--- src/rtl/rv32_mod_muldiv.sv ---
// Iterative RV32 M-extension unit: radix-2 shift-add multiply and restoring divide,
// one bit per cycle, with valid/ready handshakes on both request and response.
//
// state | meaning
// IDLE  | waiting for a request, req_ready high
// PREP  | take absolute values, record result sign, catch divide special cases
// CALC  | 32 iterations of shift-add or shift-subtract
// FIX   | apply sign and select product half / quotient / remainder
// DONE  | result presented until resp_ready
module rv32_mod_muldiv (
  input  logic        clk,
  input  logic        rst,
  input  logic [4:0]  func,
  input  logic [31:0] read0_data,
  input  logic [31:0] read1_data,
  input  logic        req_valid,
  output logic        req_ready,
  input  logic        kill,
  output logic        resp_valid,
  input  logic        resp_ready,
  output logic [31:0] result,
  output logic        busy
);

  typedef enum logic [2:0] {IDLE, PREP, CALC, FIX, DONE} state_t;

  state_t      state_q, state_d;
  logic [2:0]  func_q, func_d;
  logic [31:0] opa_q, opa_d;
  logic [31:0] opb_q, opb_d;
  logic [63:0] acc_q, acc_d;
  logic [5:0]  cnt_q, cnt_d;
  logic        neg_q, neg_d;
  logic [31:0] result_q, result_d;

  logic        unused_func;
  logic        is_div, sign_a, sign_b, neg_a, neg_b, div_zero, div_ovf;
  logic [31:0] abs_a, abs_b;
  logic [32:0] mul_sum, div_shift;
  logic [31:0] div_diff;
  logic        div_ge;
  logic [63:0] prod_fix;
  logic [31:0] quo_fix, rem_fix;

  assign unused_func = ^func[4:3];

  assign is_div   = func_q[2];
  assign sign_a   = (func_q == 3'b001) || (func_q == 3'b010) || (func_q == 3'b100) || (func_q == 3'b110);
  assign sign_b   = (func_q == 3'b001) || (func_q == 3'b100) || (func_q == 3'b110);
  assign neg_a    = sign_a & opa_q[31];
  assign neg_b    = sign_b & opb_q[31];
  assign abs_a    = neg_a ? (32'd0 - opa_q) : opa_q;
  assign abs_b    = neg_b ? (32'd0 - opb_q) : opb_q;
  assign div_zero = is_div && (opb_q == 32'd0);
  assign div_ovf  = is_div && !func_q[0] && (opa_q == 32'h8000_0000) && (opb_q == 32'hFFFF_FFFF);

  // During CALC opa_q holds the multiplicand or divisor; acc_q holds {high, low} work halves.
  assign mul_sum   = {1'b0, acc_q[63:32]} + (acc_q[0] ? {1'b0, opa_q} : 33'd0);
  assign div_shift = {acc_q[63:32], acc_q[31]};
  assign div_ge    = div_shift >= {1'b0, opa_q};
  assign div_diff  = div_shift[31:0] - opa_q;

  assign prod_fix = neg_q ? (64'd0 - acc_q) : acc_q;
  assign quo_fix  = neg_q ? (32'd0 - acc_q[31:0]) : acc_q[31:0];
  assign rem_fix  = neg_q ? (32'd0 - acc_q[63:32]) : acc_q[63:32];

  always_comb begin
    state_d  = state_q;
    func_d   = func_q;
    opa_d    = opa_q;
    opb_d    = opb_q;
    acc_d    = acc_q;
    cnt_d    = cnt_q;
    neg_d    = neg_q;
    result_d = result_q;
    if (kill) begin
      state_d = IDLE;
    end else begin
      case (state_q)
        IDLE: begin
          if (req_valid) begin
            func_d  = func[2:0];
            opa_d   = read0_data;
            opb_d   = read1_data;
            state_d = PREP;
          end
        end
        PREP: begin
          cnt_d = 6'd0;
          if (div_zero) begin
            result_d = func_q[1] ? opa_q : 32'hFFFF_FFFF;
            state_d  = DONE;
          end else if (div_ovf) begin
            result_d = func_q[1] ? 32'h0000_0000 : 32'h8000_0000;
            state_d  = DONE;
          end else begin
            opa_d   = is_div ? abs_b : abs_a;
            acc_d   = {32'd0, is_div ? abs_a : abs_b};
            neg_d   = (is_div && func_q[1]) ? neg_a : (neg_a ^ neg_b);
            state_d = CALC;
          end
        end
        CALC: begin
          if (is_div) begin
            acc_d = div_ge ? {div_diff, acc_q[30:0], 1'b1}
                           : {div_shift[31:0], acc_q[30:0], 1'b0};
          end else begin
            acc_d = {mul_sum, acc_q[31:1]};
          end
          cnt_d = cnt_q + 6'd1;
          if (cnt_q == 6'd31) state_d = FIX;
        end
        FIX: begin
          case (func_q)
            3'b000:         result_d = prod_fix[31:0];
            3'b100, 3'b101: result_d = quo_fix;
            3'b110, 3'b111: result_d = rem_fix;
            default:        result_d = prod_fix[63:32];
          endcase
          state_d = DONE;
        end
        DONE: begin
          if (resp_ready) state_d = IDLE;
        end
        default: state_d = IDLE;
      endcase
    end
  end

  always_ff @(posedge clk) begin
    if (rst) begin
      state_q  <= IDLE;
      func_q   <= 3'd0;
      opa_q    <= 32'd0;
      opb_q    <= 32'd0;
      acc_q    <= 64'd0;
      cnt_q    <= 6'd0;
      neg_q    <= 1'b0;
      result_q <= 32'd0;
    end else begin
      state_q  <= state_d;
      func_q   <= func_d;
      opa_q    <= opa_d;
      opb_q    <= opb_d;
      acc_q    <= acc_d;
      cnt_q    <= cnt_d;
      neg_q    <= neg_d;
      result_q <= result_d;
    end
  end

  assign req_ready  = (state_q == IDLE);
  assign resp_valid = (state_q == DONE);
  assign busy       = (state_q != IDLE);
  assign result     = result_q;

endmodule

--- config.mk ---
export PLATFORM = ihp-sg13g2
export DESIGN_NAME = rv32_mod_muldiv
export DESIGN_NICKNAME = d
export VERILOG_FILES = /design/src/rtl/rv32_mod_muldiv.sv
export SDC_FILE = /design/constraint.sdc
export NUM_CORES = 1
export LEC_CHECK = 0
export ABC_AREA = 1
export BUFFER_PORTS_ARGS = -buffer_cell sg13g2_buf_2
export CAP_MARGIN = 20
export CORE_MARGIN = 18
export CORE_UTILIZATION = 50
export DETAILED_ROUTE_END_ITERATION = 8
export MAX_ROUTING_LAYER = Metal4
export PLACE_DENSITY = 0.78
export SYNTH_ARGS = -nofsm -noshare
export SYNTH_HDL_FRONTEND = slang
export SYNTH_SLANG_ARGS = --single-unit
--- constraint.sdc ---
create_clock -name clk -period 7.96 [get_ports clk]
set_clock_uncertainty 0.15 [all_clocks]
set_input_delay 1.194 -clock clk [delete_from_list [all_inputs] [get_ports clk]]
set_output_delay 1.194 -clock clk [all_outputs]
set_load 0.1 [all_outputs]
# ---- Word level (Yosys, flattened, before mapping)
# Index checks and enable logic that the tools add are counted.
dict set report totals {
  register_bits 173
  latchBits 0
  ram_bits 0
  romBits 0
  in_bits 74
  out_inout_bits 35
  elab_cells 101
  memories 0
}
dict set report op_classes {
  addsub 8
  multipliers 0
  div_mod_pow 0
  magnitude_cmp 1
  n_eq_ne 19
  shifts 0
  n_mux 31
  n_bitwise 6
  n_reduce_logical 28
}
# op n
set ops {}
lappend ops {{$mux W32} 14}
lappend ops {{$mux W64} 5}
lappend ops {{$pmux W32 S2} 2}
lappend ops {{$pmux W64 S2} 1}
lappend ops {{$sub A1 B32 Y32 const A} 4}
lappend ops {{$pmux W32 S3} 1}
lappend ops {{$eq A32 B32 Y1 const B} 2}
lappend ops {{$sub A1 B64 Y64 const A} 1}
lappend ops {{$add A32 B32 Y33} 1}
lappend ops {{$ge A33 B32 Y1} 1}
lappend ops {{$logic_not A32 Y1} 1}
lappend ops {{$sub A32 B32 Y32} 1}
lappend ops {{$eq A3 B3 Y1 const B} 5}
lappend ops {{$mux W3} 5}
lappend ops {{$pmux W3 S5} 1}
lappend ops {{$pmux W6 S2} 1}
lappend ops {{$eq A3 B2 Y1 const B} 3}
lappend ops {{$reduce_and A3 Y1} 3}
lappend ops {{$ne A2 B2 Y1 const B} 4}
lappend ops {{$reduce_and A4 Y1} 2}
lappend ops {{$add A6 B1 Y6 const B} 1}
lappend ops {{$eq A3 B1 Y1 const B} 2}
lappend ops {{$eq A6 B5 Y1 const B} 1}
lappend ops {{$logic_not A3 Y1} 2}
lappend ops {{other kinds (14)} 29}

# ---- Longest topological paths before layout
# Gate-level depths: netlist of run 1.
dict set report logic_depth {
  word_depth 10
  depth_mapped 45
  mapped_depth_nobuf 43
}

# ---- Worst setup path before layout of run 1
# Ideal clock, no wire load.
dict set report synth_timing {
  path_kind {register -> register}
  start {register acc_q[0]}
  end {register result_q[19] (netlist: result[19])}
  setup_ns 0.124
  arrival_time_ns 3.287
  required_time_ns 7.686
  slack_ns 4.398
  path_stages_with_launch 45
  n_path_buf 2
  path_cell_list {dfrbpq_1 buf_16 nor2_2 nand3_1 nor2_2 nand2_2 nor2_2 nand3_1 nor2_2 nand2_2 nor2_2 nand2_2 nor2_2 inv_2 nor2_2 inv_2 nor2_2 inv_2 [9 not listed] inv_2 nor2_2 nand2_2 nor2_2 nand2_2 nor2_2 nand2_2 nor2_2 nand2_2 nand2_2 buf_16 inv_16 nor2_2 nand2_2 xnor2_1 o21ai_1 nand3_1 a21oi_2}
}
dict set report synth_via {
  elab_chain_len 4
  elab_cells_between_ends 6
  cone_classes {2 x add/sub; 4 x mux}
}
# item line
set synth_rtl {}
lappend synth_rtl {{start: declaration} 31} ;# logic [63:0] acc_q, acc_d;
lappend synth_rtl {{start signal: assignment} 136} ;# acc_q <= 64'd0;
lappend synth_rtl {{start signal: assignment} 145} ;# acc_q <= acc_d;
lappend synth_rtl {{$sub A1 B64 Y64 / $sub A1 B32 Y32 (equally long branches)} {63, 64}}
lappend synth_rtl {{$mux W64 / $mux W32 (equally long branches)} {63, 64}}
lappend synth_rtl {{$pmux W32 S3 *} 114} ;# case (func_q)
lappend synth_rtl {{$pmux W32 S2 *} 79} ;# case (state_q)
lappend synth_rtl {{end signal: assignment} 148} ;# result_q <= result_d;
lappend synth_rtl {{end: declaration} 34} ;# logic [31:0] result_q, result_d;
# Mark *: on every way between the ends. The rest lies on a longest branch, timed or not.
# A chain may end at the register's enable or synchronous reset.

==> impl_metrics.env, run 1 <==
export IMPL_layout_setup_ws_ns=2.59
export IMPL_n_tap_cell=0
export IMPL_hpwl_um=61100
export IMPL_crit_family="simple AND/OR/NAND/NOR gates"
export IMPL_vias=18156
export IMPL_hp_start="cnt_q[2]"
export IMPL_final_cell_mix="nand2_1 (412), a21oi_1 (373), o21ai_1 (297)"
export IMPL_io_buffer_count=106
export IMPL_leakagePower_nw=1700
export IMPL_holdPathStages=2
export IMPL_grt_pass1_wl_um=115000
export IMPL_num_rows=63
export IMPL_drv_cap=0
export IMPL_hp_class="register to register"
export IMPL_drv_fanout=1
export IMPL_drive_gt1_share_pct=7.74
export IMPL_clk_latency_ns=0.39
export IMPL_drt_wl_total_um=75000
export IMPL_ys_ff_latch=173
export IMPL_critPathMaxFanout=8
export IMPL_end_kind="register"
export IMPL_crit_path_start_kind="register"
export IMPL_top_level_ports=109
export IMPL_fmax_mhz=186
export IMPL_drt_pass1_iterations=5
export IMPL_cellPowerDensity_mw_per_mm2=78.8
export IMPL_dieArea_mm2=0.0773
export IMPL_htreeDepth=5
export IMPL_drt_iter0_markers=1710
export IMPL_clkSinkCount=173
export IMPL_critPathArrivalTime_ns=5.46
export IMPL_path_class="register to register"
export IMPL_globalRouteOverflowTotal=0
export IMPL_place_inst=2807
export IMPL_final_nets=2932
export IMPL_outcome="finished, violations left"
export IMPL_root_buffer="buf_8"
export IMPL_hold_slack_ns=0.135
export IMPL_layout_commonest_cell="nand2_1"
export IMPL_avgSynthCellArea_um2=11.4
export IMPL_multi_input_area_mm2=0.0174
export IMPL_register_area_mm2=0.00848
export IMPL_synth_flop_cell="dfrbpq_1"
export IMPL_slew_headroom_pct=71.4
export IMPL_die_height_um=278
export IMPL_cts_tree="built"
export IMPL_setup_viol=0
export IMPL_fin_cells=2869
export IMPL_synth_warning_count=1
export IMPL_grt_pass1_vias=17243
export IMPL_crit_buf_inv=7
export IMPL_core_area_mm2=0.0575
export IMPL_fillCellCount=3324
export IMPL_slowest_delay_ns=0.54
export IMPL_cpMostUsedCell="nor2_1"
export IMPL_hold_path_end="cnt_q[2]"
export IMPL_synth_cell_types=33
export IMPL_rsz0062_at_grt="no"
export IMPL_clock_path_buffers=3
export IMPL_cts_buffers=49
export IMPL_die_width_um=278
export IMPL_synth_top_area_share_pct=28.9
export IMPL_grt_usage_pct=17.4
export IMPL_postCtsSetupRepairBufs=0
export IMPL_post_route_util_pct=56.5
export IMPL_grt_max_degree=17
export IMPL_antenna_found_initial=0
export IMPL_synthCells=2577
export IMPL_ys_top_cells_by_area="dfrbpq_1 (29%), a21oi_1 (12%), nand2_1 (10%)"
export IMPL_cp_slowest_cell="nor2_1"
export IMPL_final_max_slew_viol_count=0
export IMPL_r2r_cells=37
export IMPL_routed_via_density=6.33
export IMPL_area_growth_synth_to_final_pct=10.9
export IMPL_period_needed_ns=5.37
export IMPL_period_share_pct=67.4
export IMPL_place_ws_ns=2.82
export IMPL_worstPathRequired_ns=8.05
export IMPL_gp_congestion=0.661
export IMPL_rrSetupSlack_ns=2.59
export IMPL_antenna_left=0
export IMPL_r2r_end="result[3]"
export IMPL_clk_pin_slew_worst_paths_ns=0.03
export IMPL_drc=0
export IMPL_reg2reg_from="opa_q[0]"
export IMPL_cts_hold_buf=0
export IMPL_tightest_slew_ns=0.717
export IMPL_wl_per_cell_um=26.1
export IMPL_hold_violations=0
export IMPL_n_antenna_cell=0
export IMPL_start_util_pct=50.9
export IMPL_tns_ns=0
export IMPL_violations="fanout limit"
export IMPL_synth_seq_area_share_pct=28.9
export IMPL_synth_top_cell_by_area="dfrbpq_1"
export IMPL_irDropWorstVdd_mv=1.58
export IMPL_synthesis_area_mm2=0.0293
export IMPL_cts_resized=0
-- registers in the layout (all words and copies together) (netlist names) --
register	cells
result	32
cnt_q	6
neg_q	1
opb_q	32
acc_q	64
opa_q	32
func_q	3
state_q	3
-- kinds of logic (layout without fill, tap and decap cells) --
| group | Yosys count | in the layout | synth area share, % |
|---|---|---|---|
| other cells | 1 | 173 | 0.0248 |
| buf+inv | 497 | 617 | 11.8 |
| compound gates | 755 | 755 | 24.4 |
| flops | 173 | 173 | 28.9 |
| simple gates | 1039 | 1039 | 29.4 |
| xor+xnor | 112 | 112 | 5.55 |
-- through the flow --
| stage | area [µm²] | power (mW) |
|---|---|---|
| 2_1_floorplan | 30500 | 1.52 |
| 3_3_place_gp | 30900 | 1.62 |
| 3_5_place_dp | 30900 | 1.63 |
| 4_1_cts | 32500 | 2.54 |
| 5_1_grt | 32500 | 2.64 |
| 6_report | 32500 | 2.56 |
-- cells in the mapped netlist (34+ instances only) --
| library cell | number |
|---|---|
| a22oi_1 | 41 |
| nor3_1 | 68 |
| dfrbpq_1 | 173 |
| inv_1 | 240 |
| a21oi_1 | 373 |
| nand2b_1 | 37 |
| xnor2_1 | 104 |
| nand3_1 | 155 |
| nor2_1 | 208 |
| buf_1 | 208 |
| nand2_1 | 412 |
| o21ai_1 | 297 |
| nor2b_1 | 34 |
-- worst reg2reg max path: cells and delay by family (launching register included) --
kind            cells  stage delay, ns
compound gates      2            0.29
buf+inv             7            0.74
flops               1            0.25
simple gates       28            3.78
-- final cells by class --
class	instances	area share, %
sequential	173	26.1
inverter	252	4.39
clock inverter	13	0.218
tie	173	3.87
timing repair buffer	303	7.36
multi-input combinational	1906	53.4
clock buffer	49	4.63
-- power breakdown --
| part | internal, mW | switching [mW] | total [mW] |
|---|---|---|---|
| sequential | 1.22 | 0.0342 | 1.25 |
| combinational | 0.120 | 0.258 | 0.378 |
| clock | 0.602 | 0.321 | 0.925 |
-- layer usage --
layer,vias to the layer above,wire length [µm],part of all wire (%),track usage [%]
Metal2,8080,32900,44,28.6
Metal1,9074,-,-,-
Metal5,-,0,0,-
Metal3,1002,35900,48,21.4
Metal4,0,6140,8.2,1.01
-- worst max-delay path by stage --
stage,startpoint,end,slack [ns],depth (start not counted)
2_1_floorplan,acc_q[0],result[19],4.40,44
3_3_place_gp,opa_q[0],result[5],3.00,37
3_5_place_dp,opa_q[0],result[0],2.82,37
4_1_cts,opa_q[0],result[0],2.78,37
5_1_grt,opa_q[0],result[0],2.05,37
6_report,opa_q[0],result[3],2.59,37
(Power assumes the default switching activity.)
==> inputs of run 2 (changes only) <==
--- a/config.mk
+++ b/config.mk
@@ -5,14 +5,14 @@
 export SDC_FILE = /design/constraint.sdc
 export NUM_CORES = 1
 export LEC_CHECK = 0
-export ABC_AREA = 1
+export ABC_AREA = 0
 export BUFFER_PORTS_ARGS = -buffer_cell sg13g2_buf_2
 export CAP_MARGIN = 20
 export CORE_MARGIN = 18
 export CORE_UTILIZATION = 50
 export DETAILED_ROUTE_END_ITERATION = 8
 export MAX_ROUTING_LAYER = Metal4
-export PLACE_DENSITY = 0.78
+export PLACE_DENSITY = 0.8
 export SYNTH_ARGS = -nofsm -noshare
 export SYNTH_HDL_FRONTEND = slang
 export SYNTH_SLANG_ARGS = --single-unit
==> constraint.sdc (replaced) <==
create_clock -name clk -period 4.4 [get_ports clk]
set_clock_uncertainty 0.15 [all_clocks]
set_input_delay 0.66 -clock clk [delete_from_list [all_inputs] [get_ports clk]]
set_output_delay 0.66 -clock clk [all_outputs]
set_load 0.1 [all_outputs]
==> run 2 against run 1 <==
The run still ends with fanout limit unresolved. Combinational power grew 95%. Count of clock-buffer cells in the layout unchanged. Via count grew 10%. Register-to-register slack got worse by 1.8 ns. Setup slack worse by 1.8 ns. Hold slack got worse by 0.0058 ns. Utilization fell by 2.0 points. Synthesized cell count increased by 4.6%. Critical endpoint is now acc_q[54]. Largest cell class unchanged. Largest power group unchanged.
==> impl_metrics.env, run 2 <==
export IMPL_outcome="finished, violations left"
export IMPL_violations="fanout limit"
export IMPL_slew_headroom_pct=74.6
export IMPL_synth_most_common_cell="nor2_1"
export IMPL_area_growth_synth_to_final_pct=7.22
export IMPL_synthCells=2695
export IMPL_grt_pass1_wl_um=129000
export IMPL_hp_class="register to register"
export IMPL_layout_commonest_cell="nor2_1"
export IMPL_post_route_util_pct=54.5
export IMPL_leakagePower_nw=1990
export IMPL_synth_xor_area_share_pct=10.5
export IMPL_synth_seq_area_share_pct=25.6
export IMPL_top_register="acc_q"
export IMPL_n_antenna_cell=0
export IMPL_synth_top_area_share_pct=25.6
export IMPL_grt_pass1_vias=18702
export IMPL_avgSynthCellArea_um2=12.3
export IMPL_tightest_slew_ns=0.636
export IMPL_grt_max_degree=17
export IMPL_cts_buffers=49
export IMPL_fmax_mhz=281
export IMPL_drt_wl_total_um=85400
export IMPL_clk_latency_ns=0.39
export IMPL_drt_iter0_markers=2098
export IMPL_cts_hold_buf=0
export IMPL_gp_congestion=0.730
export IMPL_antenna_found_initial=0
export IMPL_fillCellCount=3832
export IMPL_root_buffer="buf_8"
export IMPL_grt_usage_pct=17.5
export IMPL_path_class="register to register"
export IMPL_hpwl_um=68900
export IMPL_clkSinkCount=173
export IMPL_globalRouteOverflowTotal=0
export IMPL_synth_cell_types=37
export IMPL_synth_flop_cell="dfrbpq_1"
export IMPL_rsz0062_at_grt="no"
export IMPL_drv_fanout=1
export IMPL_fin_cells=2929
export IMPL_cts_tree="built"
export IMPL_drt_pass1_iterations=6
export IMPL_setup_viol=0
export IMPL_core_area_mm2=0.0650
export IMPL_wl_metal2_um=36500
export IMPL_final_max_slew_viol_count=0
export IMPL_postCtsSetupRepairBufs=0
export IMPL_wl_per_cell_um=29.2
export IMPL_end_kind="register"
export IMPL_htreeDepth=5
export IMPL_irDropWorstVdd_mv=2.49
export IMPL_total_power_mw=4.67
export IMPL_synth_common_cells="nor2_1 (329), o21ai_1 (311), nand2_1 (305)"
export IMPL_cellPowerDensity_mw_per_mm2=132
export IMPL_place_inst=2867
export IMPL_cts_resized=0
export IMPL_synth_top_cell_by_area="dfrbpq_1"
export IMPL_synth_warning_count=1
export IMPL_hold_violations=0
export IMPL_synthesis_area_mm2=0.0330
export IMPL_synth_compound_area_share_pct=20.8
export IMPL_drive_gt1_share_pct=5.70
export IMPL_synth_simple_area_share_pct=27.6
export IMPL_critPathMaxFanout=8
export IMPL_die_height_um=293
export IMPL_hold_slack_ns=0.129
export IMPL_final_cell_mix="nor2_1 (329), o21ai_1 (311), nand2_1 (305)"
export IMPL_tns_ns=0
export IMPL_period_share_pct=81.0
export IMPL_io_buffer_count=106
export IMPL_vias=20032
export IMPL_clock_path_buffers=3
export IMPL_n_tap_cell=0
export IMPL_die_width_um=293
export IMPL_critPathArrivalTime_ns=3.66
export IMPL_wl_metal3_um=40200
export IMPL_drc=0
export IMPL_antenna_left=0
export IMPL_final_nets=2992
export IMPL_worstPathRequired_ns=4.50
export IMPL_top_level_ports=109
export IMPL_start_util_pct=50.8
export IMPL_dieArea_mm2=0.0859
export IMPL_num_rows=67
export IMPL_ys_ff_latch=173
export IMPL_period_needed_ns=3.56
export IMPL_clk_pin_slew_worst_paths_ns=0.03
export IMPL_largest_register_ffs=64
export IMPL_wl_metal4_um=8700
export IMPL_crit_path_start_kind="register"
export IMPL_synth_comb_area_leader="simple AND/OR/NAND/NOR gates"
export IMPL_muxShareOfSynthArea_pct=4.02
export IMPL_routed_via_density=6.84
export IMPL_drv_cap=0
export IMPL_ys_top_cells_by_area="dfrbpq_1 (26%), xnor2_1 (8.7%), o21ai_1 (8.5%)"
-- run 2: cell count changes after synthesis, sizes merged, moves of 93 or more --
cell / before / now
xnor2: 104 / 198
a21oi: 376 / 232
inv: 252 / 81
nor2: 238 / 331
buf: 245 / 373
nand2: 429 / 305
-- run 2: final cells by class --
class / count / area (µm²) / share of cell area (%)
clock inverters: 13 / 70.8 / 0.200
tie cells: 173 / 1260 / 3.54
inverters: 81 / 441 / 1.24
repair buffers: 373 / 2900 / 8.18
flip-flops and latches: 173 / 8480 / 23.9
multi-input cells: 2067 / 20800 / 58.7
clock buffers: 49 / 1500 / 4.24
-- run 2: final timing paths --
check	cells past startpoint	slack, ns	endpoint	start
setup / recovery	14	0.84	acc_q[54]	opa_q[0]
hold / removal	2	0.13	result[13]	result[13]
setup reg to reg	14	0.84	acc_q[54]	opa_q[0]
hold reg to reg	2	0.13	result[13]	result[13]
-- run 2: logic make-up (layout without fill, tap and decap cells) --
group,Yosys count,in the layout
AO/OA/AOI/OAI,694,694
XOR/XNOR,239,239
buffers and inverters,454,516
flip-flops,173,173
multiplexers,48,48
other,1,173
AND/OR/NAND/NOR,1086,1086
-- run 2: metrics by stage --
stage	setup slack [ns]	cell area [µm²]
finish	0.837	35400
global route	0.646	35400
CTS	0.951	35400
detailed placement	0.990	33900
global placement	1.01	33900
floorplan	2.02	34300
-- run 2: metal layers --
layer | GRT usage, % | up-vias | part of all wire, %
Metal5 | - | - | 0
Metal4 | 1.12 | 0 | 10
Metal3 | 21.3 | 1378 | 47
Metal2 | 29.2 | 9122 | 43
Metal1 | - | 9532 | -
-- run 2: critical path, stage by stage, from the launching register on --
cell and delay (ns):
dfrbpq_1 0.25, nor4_1 0.22, nand4_1 0.29, nor4_2 0.37
and4_1 0.25, nor2b_1 0.15, nand2_1 0.17, nor3_1 0.26
a21oi_2 0.17, nand2b_2 0.20, nand2_1 0.24, buf_1 0.23
buf_1 0.24, a22oi_1 0.13, o21ai_1 0.10
-- run 2: power breakdown --
part	internal, mW	switching, mW
clock network	1.09	0.580
registers	2.20	0.0588
logic	0.255	0.483
==> inputs of run 3 (changes only) <==
==> constraint.sdc (replaced) <==
create_clock -name clk -period 3.15 [get_ports clk]
set_clock_uncertainty 0.15 [all_clocks]
set_input_delay 0.4725 -clock clk [delete_from_list [all_inputs] [get_ports clk]]
set_output_delay 0.4725 -clock clk [all_outputs]
set_load 0.1 [all_outputs]
==> run 3 against run 2 <==
The flow still finishes with violations (fanout limit). Die area unchanged. Largest power group unchanged. Via count up 1.1%. Cell count up 1.8%. First-iteration DRC count down 11%. Fmax up 17%. Clock power up 38%. Highest routed layer unchanged. Setup slack worse by 0.73 ns. Utilization up 0.91 points. Count of clock-buffer cells in the layout unchanged.
==> impl_metrics.env, run 3 (same netlist as run 2, synthesis figures left out) <==
export IMPL_wl_per_cell_um=29.1
export IMPL_worstPathRequired_ns=3.26
export IMPL_globalRouteOverflowTotal=0
export IMPL_gp_congestion=0.713
export IMPL_drv_fanout=1
export IMPL_vias=20257
export IMPL_wl_metal4_um=9240
export IMPL_tightest_slew_ns=0.498
export IMPL_clkSinkCount=173
export IMPL_io_buffer_count=106
export IMPL_place_area_mm2=0.0344
export IMPL_cts_resized=0
export IMPL_drt_pass1_iterations=5
export IMPL_leakagePower_nw=1970
export IMPL_n_antenna_cell=0
export IMPL_hp_class="input port to register"
export IMPL_layout_commonest_cell="nor2_1"
export IMPL_r2r_end="acc_q[60]"
export IMPL_htreeDepth=5
export IMPL_wl_metal2_um=37200
export IMPL_grt_usage_pct=17.9
export IMPL_cp_slowest_cell="nand4_1"
export IMPL_setup_viol=0
export IMPL_grt_pass1_wl_um=131000
export IMPL_n_tap_cell=0
export IMPL_cts_buffers=49
export IMPL_crit_buf_inv=3
export IMPL_outcome="finished, violations left"
export IMPL_final_max_slew_viol_count=0
export IMPL_violations="fanout limit"
export IMPL_crit_family="simple AND/OR/NAND/NOR gates"
export IMPL_critPathArrivalTime_ns=3.15
export IMPL_period_share_pct=96.7
export IMPL_crit_chain="nor4_1 -> nand4_1 -> nor4_2 -> buf_2 -> and4_1 -> nor2b_1 -> nand2_1 -> nor3_1 -> buf_1 -> a21oi_2 -> nand2b_2 -> and2_1 -> nor2_2 -> buf_1 -> a21o_1"
export IMPL_final_cell_mix="nor2_1 (329), o21ai_1 (311), nand2_1 (305)"
export IMPL_drt_iter0_markers=1875
export IMPL_r2r_cells=15
export IMPL_reg2reg_from="opa_q[1]"
export IMPL_drc=0
export IMPL_antenna_found_initial=0
export IMPL_die_height_um=293
export IMPL_area_growth_synth_to_final_pct=9.02
export IMPL_num_rows=67
export IMPL_tns_ns=0
export IMPL_grt_pass1_vias=18897
export IMPL_register_area_mm2=0.00848
export IMPL_drive_gt1_share_pct=6.70
export IMPL_crit_path_start_kind="register"
export IMPL_routed_via_density=6.79
export IMPL_cts_tree="built"
export IMPL_clk_latency_ns=0.39
export IMPL_start_util_pct=50.8
export IMPL_dieArea_mm2=0.0859
export IMPL_slew_headroom_pct=80.1
export IMPL_critPathMaxFanout=7
export IMPL_top_register="acc_q"
export IMPL_slowest_delay_ns=0.32
export IMPL_hold_violations=0
export IMPL_cpMostUsedCell="buf_1"
export IMPL_clock_path_buffers=3
export IMPL_die_width_um=293
export IMPL_final_nets=3046
export IMPL_top_level_ports=109
export IMPL_path_class="register to register"
export IMPL_core_area_mm2=0.0650
export IMPL_irDropWorstVdd_mv=3.99
export IMPL_hold_path_end="opb_q[10]"
export IMPL_clk_pin_slew_worst_paths_ns=0.03
export IMPL_wl_metal3_um=40500
export IMPL_period_needed_ns=3.04
export IMPL_drv_cap=0
export IMPL_hpwl_um=70600
export IMPL_drt_wl_total_um=86900
export IMPL_antenna_left=0
export IMPL_critical_path_depth=15
export IMPL_hold_slack_ns=0.106
export IMPL_cts_hold_buf=0
export IMPL_largest_register_ffs=64
export IMPL_hp_start="read1_data[10]"
export IMPL_fin_area_mm2=0.0360
export IMPL_fillCellCount=3754
export IMPL_rrSetupSlack_ns=0.11
export IMPL_cellPowerDensity_mw_per_mm2=181
export IMPL_holdPathStages=3
export IMPL_root_buffer="buf_8"
export IMPL_end_kind="register"
export IMPL_grt_max_degree=17
export IMPL_fmax_mhz=328
export IMPL_multi_input_area_mm2=0.0208
run 3: timing repair:
item	in CTS	in global routing
endpoints found under the setup margin	0	31
hold endpoints to repair	0	0
setup buffers	0	9
run 3: power breakdown:
part,switching (mW),internal [mW]
Sequential,0.0838,3.07
Combinational,0.683,0.382
Clock,0.787,1.52
Total,1.55,4.98
run 3: final cells by class:
cell class | count | share of cell area [%]
multi-input cells | 2067 | 57.7
clock buffers | 49 | 4.17
clock inverters | 13 | 0.196
flip-flops and latches | 173 | 23.5
repair buffers | 427 | 9.70
inverters | 81 | 1.22
tie cells | 173 | 3.48
run 3: worst max path at each step:
stage,from,end,slack [ns]
after floorplan,opb_q[0],result[19],0.77
after global placement,opa_q[1],acc_q[53],0.23
after detailed placement,opa_q[1],acc_q[60],0.17
after CTS,opa_q[1],acc_q[60],0.15
after global routing,opa_q[1],acc_q[62],-0.03
final,opa_q[1],acc_q[60],0.11
run 3: worst min-delay path: stages:
cell	delay [ns]
buf_2	0.06
nand2_1	0.03
a21oi_1	0.05
run 3: per-layer routing:
layer	track usage (%)	vias up	share of wire, %
Metal1	-	9627	-
Metal2	29.9	9205	43
Metal3	21.6	1425	47
Metal4	1.29	0	11
Metal5	-	-	0
run 3: per-stage QoR:
step,utilization [%],cells,power (mW),setup WS (ns)
after detailed placement,52.9,2912,4.20,0.173
after floorplan,-,2867,3.95,0.766
after global routing,55.4,2983,6.73,-0.0330
final,55.4,2983,6.53,0.105
after CTS,55.3,2974,6.49,0.146
after global placement,52.9,2912,4.17,0.235
